## config.mk

```make
export PLATFORM = asap7
export DESIGN_NAME = video_timing_gen
export DESIGN_NICKNAME = d
export VERILOG_FILES = /design/src/rtl/video_timing_gen.sv
export SDC_FILE = /design/constraint.sdc
export NUM_CORES = 1
export LEC_CHECK = 0
export BUFFER_PORTS_ARGS = -buffer_cell BUFx2_ASAP7_75t_R
export CAP_MARGIN = 20
export CORE_MARGIN = 1.2
export CORE_UTILIZATION = 35
export CORNER = TC
export CTS_BUF_LIST = BUFx4_ASAP7_75t_R BUFx8_ASAP7_75t_R
export DETAILED_ROUTE_END_ITERATION = 7
export PLACE_DENSITY = 0.52
export SLEW_MARGIN = 30
export SYNTH_ARGS = -nofsm -noshare
export SYNTH_HDL_FRONTEND = slang
export SYNTH_SLANG_ARGS = --single-unit
```

## constraint.sdc

```tcl
# times in ps, capacitances in fF
create_clock -name clk_pixel -period 300 [get_ports clk_pixel]
set_input_delay 0 -clock clk_pixel [delete_from_list [all_inputs] [get_ports clk_pixel]]
set_output_delay 0 -clock clk_pixel [all_outputs]
set_load 1 [all_outputs]
```

## src/rtl/video_timing_gen.sv

```systemverilog
// Parametrised raster timing generator: de/hsync/vsync, pixel coordinates and line/frame markers.
// Optional macro VIDEO_TIMING_PREFETCH_EN adds pix_req/req_x/req_y, leading de/x/y by LEAD cycles.
module video_timing_gen #(
    parameter int H_ACTIVE = 1024,
    parameter int H_FP     = 24,
    parameter int H_SYNC   = 136,
    parameter int H_BP     = 160,
    parameter int V_ACTIVE = 768,
    parameter int V_FP     = 3,
    parameter int V_SYNC   = 6,
    parameter int V_BP     = 29,
    parameter bit HS_POL   = 1'b0,
    parameter bit VS_POL   = 1'b0,
    parameter int CW       = 12,
    parameter int LEAD     = 1
) (
    input  logic          clk_pixel,
    input  logic          resetn,
    input  logic          restart,
    output logic          de,
    output logic          hsync,
    output logic          vsync,
    output logic [CW-1:0] x,
    output logic [CW-1:0] y,
    output logic          line_start,
`ifdef VIDEO_TIMING_PREFETCH_EN
    output logic          frame_start,
    output logic          pix_req,
    output logic [CW-1:0] req_x,
    output logic [CW-1:0] req_y
`else
    output logic          frame_start
`endif
);

    localparam int H_TOTAL = H_ACTIVE + H_FP + H_SYNC + H_BP;
    localparam int V_TOTAL = V_ACTIVE + V_FP + V_SYNC + V_BP;

    localparam logic [CW-1:0] H_LAST   = CW'(H_TOTAL - 1);
    localparam logic [CW-1:0] V_LAST   = CW'(V_TOTAL - 1);
    localparam logic [CW-1:0] H_ACT    = CW'(H_ACTIVE);
    localparam logic [CW-1:0] V_ACT    = CW'(V_ACTIVE);
    localparam logic [CW-1:0] HS_START = CW'(H_ACTIVE + H_FP);
    localparam logic [CW-1:0] HS_END   = CW'(H_ACTIVE + H_FP + H_SYNC);
    localparam logic [CW-1:0] VS_START = CW'(V_ACTIVE + V_FP);
    localparam logic [CW-1:0] VS_END   = CW'(V_ACTIVE + V_FP + V_SYNC);

    // Elaboration-time guards on the mode parameters.
    if ((2 ** CW) <= H_TOTAL || (2 ** CW) <= V_TOTAL) begin : g_cw_check
        $error("video_timing_gen: CW too narrow for H_TOTAL/V_TOTAL");
    end
    if (LEAD < 1 || LEAD >= H_TOTAL) begin : g_lead_check
        $error("video_timing_gen: LEAD must satisfy 1 <= LEAD < H_TOTAL");
    end

    // Raster step shared by the display and prefetch counter pairs; returns {v, h}.
    function automatic logic [2*CW-1:0] advance(input logic [CW-1:0] h, input logic [CW-1:0] v);
        logic [CW-1:0] h_n;
        logic [CW-1:0] v_n;
        h_n = (h == H_LAST) ? '0 : h + CW'(1);
        v_n = v;
        if (h == H_LAST) begin
            v_n = (v == V_LAST) ? '0 : v + CW'(1);
        end
        return {v_n, h_n};
    endfunction

    function automatic logic de_of(input logic [CW-1:0] h, input logic [CW-1:0] v);
        return (h < H_ACT) && (v < V_ACT);
    endfunction

    function automatic logic hs_of(input logic [CW-1:0] h);
        return ((h >= HS_START) && (h < HS_END)) ^ ~HS_POL;
    endfunction

    function automatic logic vs_of(input logic [CW-1:0] v);
        return ((v >= VS_START) && (v < VS_END)) ^ ~VS_POL;
    endfunction

    logic [CW-1:0] hc, vc;
    logic [CW-1:0] hc_next, vc_next;

    // NOTE: every variable assigned in always_comb gets a value on every path first, so no latch is inferred.
    always_comb begin
        {vc_next, hc_next} = advance(hc, vc);
        if (restart) begin
            hc_next = '0;
            vc_next = '0;
        end
    end

    // NOTE: sequential state uses non-blocking assignments so every register samples pre-edge values.
    always_ff @(posedge clk_pixel or negedge resetn) begin
        if (!resetn) begin
            hc          <= '0;
            vc          <= '0;
            de          <= 1'b0;
            hsync       <= ~HS_POL;
            vsync       <= ~VS_POL;
            x           <= '0;
            y           <= '0;
            line_start  <= 1'b0;
            frame_start <= 1'b0;
        end else begin
            hc          <= hc_next;
            vc          <= vc_next;
            de          <= de_of(hc, vc);
            hsync       <= hs_of(hc);
            vsync       <= vs_of(vc);
            x           <= hc;
            y           <= vc;
            line_start  <= (hc == '0);
            frame_start <= (hc == '0) && (vc == '0);
        end
    end

`ifdef VIDEO_TIMING_PREFETCH_EN
    localparam logic [CW-1:0] LEAD_W = CW'(LEAD);

    logic [CW-1:0] rhc, rvc;
    logic [CW-1:0] rhc_next, rvc_next;

    // Request counters run LEAD positions ahead; LEAD < H_TOTAL keeps the start on line 0.
    always_comb begin
        {rvc_next, rhc_next} = advance(rhc, rvc);
        if (restart) begin
            rhc_next = LEAD_W;
            rvc_next = '0;
        end
    end

    always_ff @(posedge clk_pixel or negedge resetn) begin
        if (!resetn) begin
            rhc     <= LEAD_W;
            rvc     <= '0;
            pix_req <= 1'b0;
            req_x   <= '0;
            req_y   <= '0;
        end else begin
            rhc     <= rhc_next;
            rvc     <= rvc_next;
            pix_req <= de_of(rhc, rvc);
            req_x   <= rhc;
            req_y   <= rvc;
        end
    end
`endif

endmodule

```

==> impl_metrics.json, run 1 <==
{
  "final-setup-viol-count": 0,
  "hold_path_class": "input port to async pin",
  "rows": 35,
  "io_buffers": 31,
  "viasPerCell": 5.481,
  "critical_path_required_ps": 338,
  "nFillCells": 512,
  "wl_per_cell_um": 1.539,
  "synth_top_area_share_pct": 59.78,
  "status": "finished, final reports clean",
  "drt-total-wl_um": 611,
  "finalPower_uw": 249.4,
  "rsz0062_at_grt": "false",
  "crit_slowest_cell": "DFFASRHQNx1",
  "cp-start-kind": "flip-flop",
  "mostFrequentLayoutCells": "INVx1 (54), DFFASRHQNx1 (53), TIEHIx1 (53), BUFx2 (41), BUFx3 (18)",
  "grt_max_degree": 32,
  "layout.cells.most_common": "INVx1",
  "critPathArrivalTime_ps": 329,
  "die_h_um": 12.20,
  "dr.first_iter.drc_count": 51,
  "cts.sinks": 53,
  "setup_ws_ps": 9.549,
  "antennaDiodeCount": 0,
  "utilization_pct": 46.52,
  "clock_latency_ps": 59,
  "synthCells": 214,
  "num_io_pins": 32,
  "vias": 2176,
  "post-cts-setup-buffers": 0,
  "fin_nets": 330,
  "synth_area_um2": 33.61,
  "setup.worst_path.class": "flip-flop to flip-flop",
  "synth_cell_types": 28,
  "avgSynthCellArea_um2": 0.1570,
  "async_flop_share_pct": 100.0,
  "cts_root_buf": "BUFx4",
  "worstMarginPinSlew_ps": 132.8,
  "die_w_um": 12.20,
  "numCtsBuffers": 5,
  "hold_viol": 0,
  "synth_seq_cells": 53,
  "power_density_mw_per_mm2": 5837,
  "hpwl_um": 449.7,
  "clkSlewWorstSetupHoldPaths_ps": 28,
  "fin_crit_sh_pct": 96.82,
  "skew_ps": 4.380,
  "syn2layout_area_growth_pct": 27.16,
  "fp.coreArea_um2": 91.85,
  "gp_congestion": 0.5395,
  "yosys_warnings": 1,
  "min_period_ps": 290.5,
  "slowest_delay_ps": 67,
  "antenna_left": 0,
  "ir_worst_vdd_v": 0.001989,
  "synth_ff_type": "DFFASRHQNx1",
  "post_route_cells_drive_above_1_share_pct": 29.05,
  "start_util_pct": 36.59,
  "drv_cap": 0,
  "worst_setup_path_end_kind": "flip-flop",
  "p_leak_nw": 30.39,
  "worstPathCellList": "OR5x1 -> OR2x2 -> OA21x2 -> OR5x1 -> AOI22x1",
  "grt_usage_pct": 5.178,
  "drc": 0,
  "synth_top_cell_by_area": "DFFASRHQNx1",
  "netlist_top_cells_area": "DFFASRHQNx1 (60%), INVx1 (7.0%), AND3x1 (3.1%), AND2x2 (2.6%), NAND2x1 (2.6%)",
  "yosysSeqAreaShare_pct": 59.78,
  "max_freq_mhz": 3443,
  "crit_family": "simple AND/OR/NAND/NOR gates",
  "relSlewSlack_pct": 58.51,
  "place_worst_setup_slack_ps": 13.87,
  "grt_pass1_wl_um": 998,
  "overflow": 0,
  "cts_max_level": 2,
  "grt_pass1_vias": 1996,
  "report.final.slew_viol_count": 0,
  "cts_tree": "done",
  "crit_buf_inv": 0,
  "fp.dieArea_um2": 148.8,
  "clock_path_buffers": 2,
  "drt_pass1_iterations": 3,
  "crit_top_cell": "OR5x1",
  "cp_max_fo": 9
}
-- through the flow --
stage	std cells	TNS, ps	hold slack, ps	area, um2
6_report	397	0	13.79	42.73
5_1_grt	397	0	14.53	42.73
4_1_cts	397	0	15.05	42.73
3_5_place_dp	380	0	21.44	41.36
3_3_place_gp	380	0	21.48	41.36
2_1_floorplan	266	-2.247	-26.67	35.88
-- kinds of logic (layout without fill, tap and decap cells) --
family | Yosys count | count (layout) | share of synthesized area (%)
AOI/OAI and AO/OA | 21 | 21 | 7.592
other | 1 | 53 | 0.1302
buffers and inverters | 60 | 121 | 8.633
DFF | 53 | 53 | 59.78
xor gates and xnor gates | 8 | 8 | 3.905
and+or+nand+nor | 71 | 71 | 19.96
-- registers in the layout, indices dropped and copies added, names as in the netlist --
signal	flops
de	1
vc	12
vsync	1
frame_start	1
hsync	1
line_start	1
hc	12
x	12
y	12
-- where the power goes --
part           switching, mW  total, mW  internal [mW]  leakage [nW]
clock                 0.0632     0.0960         0.0328         0.725
combinational         0.0174     0.0279         0.0104          21.9
sequential           0.00102      0.126          0.125          7.80
total                 0.0816      0.249          0.168          30.4
-- area by class of cell --
| type | instances | area (um2) | area share (%) |
|---|---|---|---|
| clock buffers | 5 | 0.5103 | 1.194 |
| clock inverters | 2 | 0.1312 | 0.3071 |
| inverters | 54 | 2.362 | 5.527 |
| multi-input cells | 100 | 10.57 | 24.74 |
| flip-flops and latches | 53 | 20.09 | 47.01 |
| well taps | 70 | 2.041 | 4.777 |
| tie cells | 53 | 2.318 | 5.425 |
| repair buffers | 60 | 4.709 | 11.02 |
-- worst min-delay path: cells and delay by family --
family / cells / cell delay (ps)
buffers and inverters: 6 / 103
-- Yosys cell counts, drive strengths merged, types with 5 or more instances --
cell type,count
INV,54
DFFASRHQN,53
AND3,12
AND2,10
NAND2,10
OR3,10
OR5,7
XNOR2,7
BUF,6
NOR2,6
OA21,5
OR4,5
-- final timing paths --
path                          from      to  slack, ps  depth (start not counted)
max                          hc[4]   vc[9]         10                          5
min                         resetn   hsync         14                          6
max reg2reg                  hc[4]   vc[9]         10                          5
min reg2reg                  hc[6]    x[6]         56                          1
max in group asynchronous   resetn    y[2]        220                          6
min in group clk_pixel     restart  hc[10]         15                          6
-- metal layers --
layer	routed length, um	GRT usage (%)	up-vias
M7	0	0	-
M2	244	11.95	1215
M5	22	1.755	0
M1	-	-	848
M6	0	0	0
M4	40	1.251	19
M3	304	10.33	94
-- timing repair --
| item | in CTS | in global routing |
|---|---|---|
| hold endpoints to repair | 36 | 0 |
| hold buffers | 10 | 0 |
| gates resized for setup | 0 | 0 |
| endpoints found under the setup margin | 0 | 1 |
Power figures use the tool's default switching activity.
==> run 2, diff against run 1 <==
--- a/config.mk
+++ b/config.mk
@@ -10,7 +10,6 @@
 export CORE_MARGIN = 1.2
 export CORE_UTILIZATION = 35
 export CORNER = TC
-export CTS_BUF_LIST = BUFx4_ASAP7_75t_R BUFx8_ASAP7_75t_R
 export DETAILED_ROUTE_END_ITERATION = 7
 export PLACE_DENSITY = 0.52
 export SLEW_MARGIN = 30
==> run 2 against run 1 <==
Critical path depth up 1; global-route usage about the same; sequential share of layout area unchanged; first-iteration DRC count up 3.9%; core utilization unchanged; clock power about the same; worst hold slack worse by 4.5 ps; clock skew up 1.0 ps; power down 0.39%; highest routed layer unchanged.
==> impl_metrics.json, run 2 (synthesis gave the netlist of run 1 again) <==
{
  "status": "finished, final reports clean",
  "start_util_pct": 36.59,
  "hpwl_um": 449.7,
  "layout.cells.most_common": "INVx1",
  "max_freq_mhz": 3442,
  "antennaDiodeCount": 0,
  "mostFrequentLayoutCells": "INVx1 (54), DFFASRHQNx1 (53), TIEHIx1 (53), BUFx2 (46), BUFx3 (18)",
  "clkSlewWorstSetupHoldPaths_ps": 46,
  "num_io_pins": 32,
  "die_w_um": 12.20,
  "power_density_mw_per_mm2": 5814,
  "hold_viol": 0,
  "wl_m4_um": 43,
  "post_route_cells_drive_above_1_share_pct": 29.05,
  "relSlewSlack_pct": 58.78,
  "gp_congestion": 0.5395,
  "grt_usage_pct": 5.164,
  "utilization_pct": 46.52,
  "cp_max_fo": 7,
  "vias": 2165,
  "critical_path_required_ps": 342,
  "setup-tns-final_ps": 0,
  "grt_pass1_wl_um": 993,
  "worstReg2RegStart": "hc[11]",
  "wl_per_cell_um": 1.531,
  "viasPerCell": 5.453,
  "p_leak_nw": 30.39,
  "critPathArrivalTime_ps": 332,
  "rsz0062_at_grt": "false",
  "hold_path_class": "input port to async pin",
  "startpoint": "hc[11]",
  "cts_tree": "done",
  "cts_root_buf": "BUFx2",
  "final-setup-viol-count": 0,
  "overflow": 0,
  "setup.worst_path.class": "flip-flop to flip-flop",
  "clock_latency_ps": 57,
  "fin_nets": 330,
  "r2r_cells": 6,
  "grt_max_degree": 32,
  "drv_cap": 0,
  "setup_ws_ps": 9.436,
  "placed_cells": 380,
  "fin_cells": 397,
  "antenna_left": 0,
  "final_area_um2": 42.73,
  "io_buffers": 31,
  "skew_ps": 5.388,
  "fp.coreArea_um2": 91.85,
  "worst_setup_path_end_kind": "flip-flop",
  "drc": 0,
  "worstMarginPinSlew_ps": 131.9,
  "cp-start-kind": "flip-flop",
  "ir_worst_vdd_v": 0.001900,
  "fin_crit_sh_pct": 96.85,
  "place_worst_setup_slack_ps": 13.87,
  "fp.dieArea_um2": 148.8,
  "min_period_ps": 290.6,
  "dpl_cell_area_um2": 41.36,
  "wl_m3_um": 297,
  "wl_m2_um": 244,
  "drt-total-wl_um": 608,
  "syn2layout_area_growth_pct": 27.16,
  "finalPower_uw": 248.5,
  "clock_path_buffers": 2,
  "dr.first_iter.drc_count": 53,
  "numCtsBuffers": 5,
  "cts.sinks": 53,
  "rows": 35,
  "report.final.slew_viol_count": 0,
  "cts_resized": 0,
  "cts_max_level": 2,
  "whs_ps": 9.333,
  "grt_pass1_vias": 1994,
  "die_h_um": 12.20,
  "drt_pass1_iterations": 2
}
## run 2: final cells by class
class                      instances  area (um2)
inverter                          54       2.362
sequential                        53       20.09
tap                               70       2.041
fill                             513       49.12
multi-input combinational        100       10.57
timing repair buffer              60       4.709
clock buffer                       6      0.5686
clock inverter                     1     0.07290
tie                               53       2.318
## run 2: repair_timing
item / 4_1_cts / 5_1_grt
setup endpoints to repair: 0 / 2
setup buffers: 0 / 0
hold buffers: 10 / 0
endpoints found under the hold margin: 40 / 0
## run 2: routing by layer
metal | GRT usage [%] | share of wire [%] | vias up
M6 | 0 | 0 | 0
M2 | 11.88 | 40 | 1199
M7 | 0 | 0 | -
M4 | 1.304 | 7.1 | 22
M1 | - | - | 848
M3 | 10.17 | 49 | 96
M5 | 1.919 | 3.8 | 0
## run 2: final timing paths
kind	to	slack [ps]
min reg2reg	x[6]	55
min	hsync	9
max	vc[3]	9
max reg2reg	vc[3]	9
min in group clk_pixel	hc[10]	11
max in group asynchronous	y[0]	222
## run 2: power by group
group | switching [mW] | internal (mW) | leakage (nW)
combinational | 0.0173 | 0.0104 | 21.9
clock | 0.0633 | 0.0326 | 0.725
sequential | 0.00102 | 0.124 | 7.80
total | 0.0816 | 0.167 | 30.4
## run 2: critical path: stages (launching register included)
cell and delay, ps:
DFFASRHQNx1 70, NAND2x1 14, OR5x1 70, BUFx3 32, OR5x1 52, XNOR2x1 14
AND2x2 21
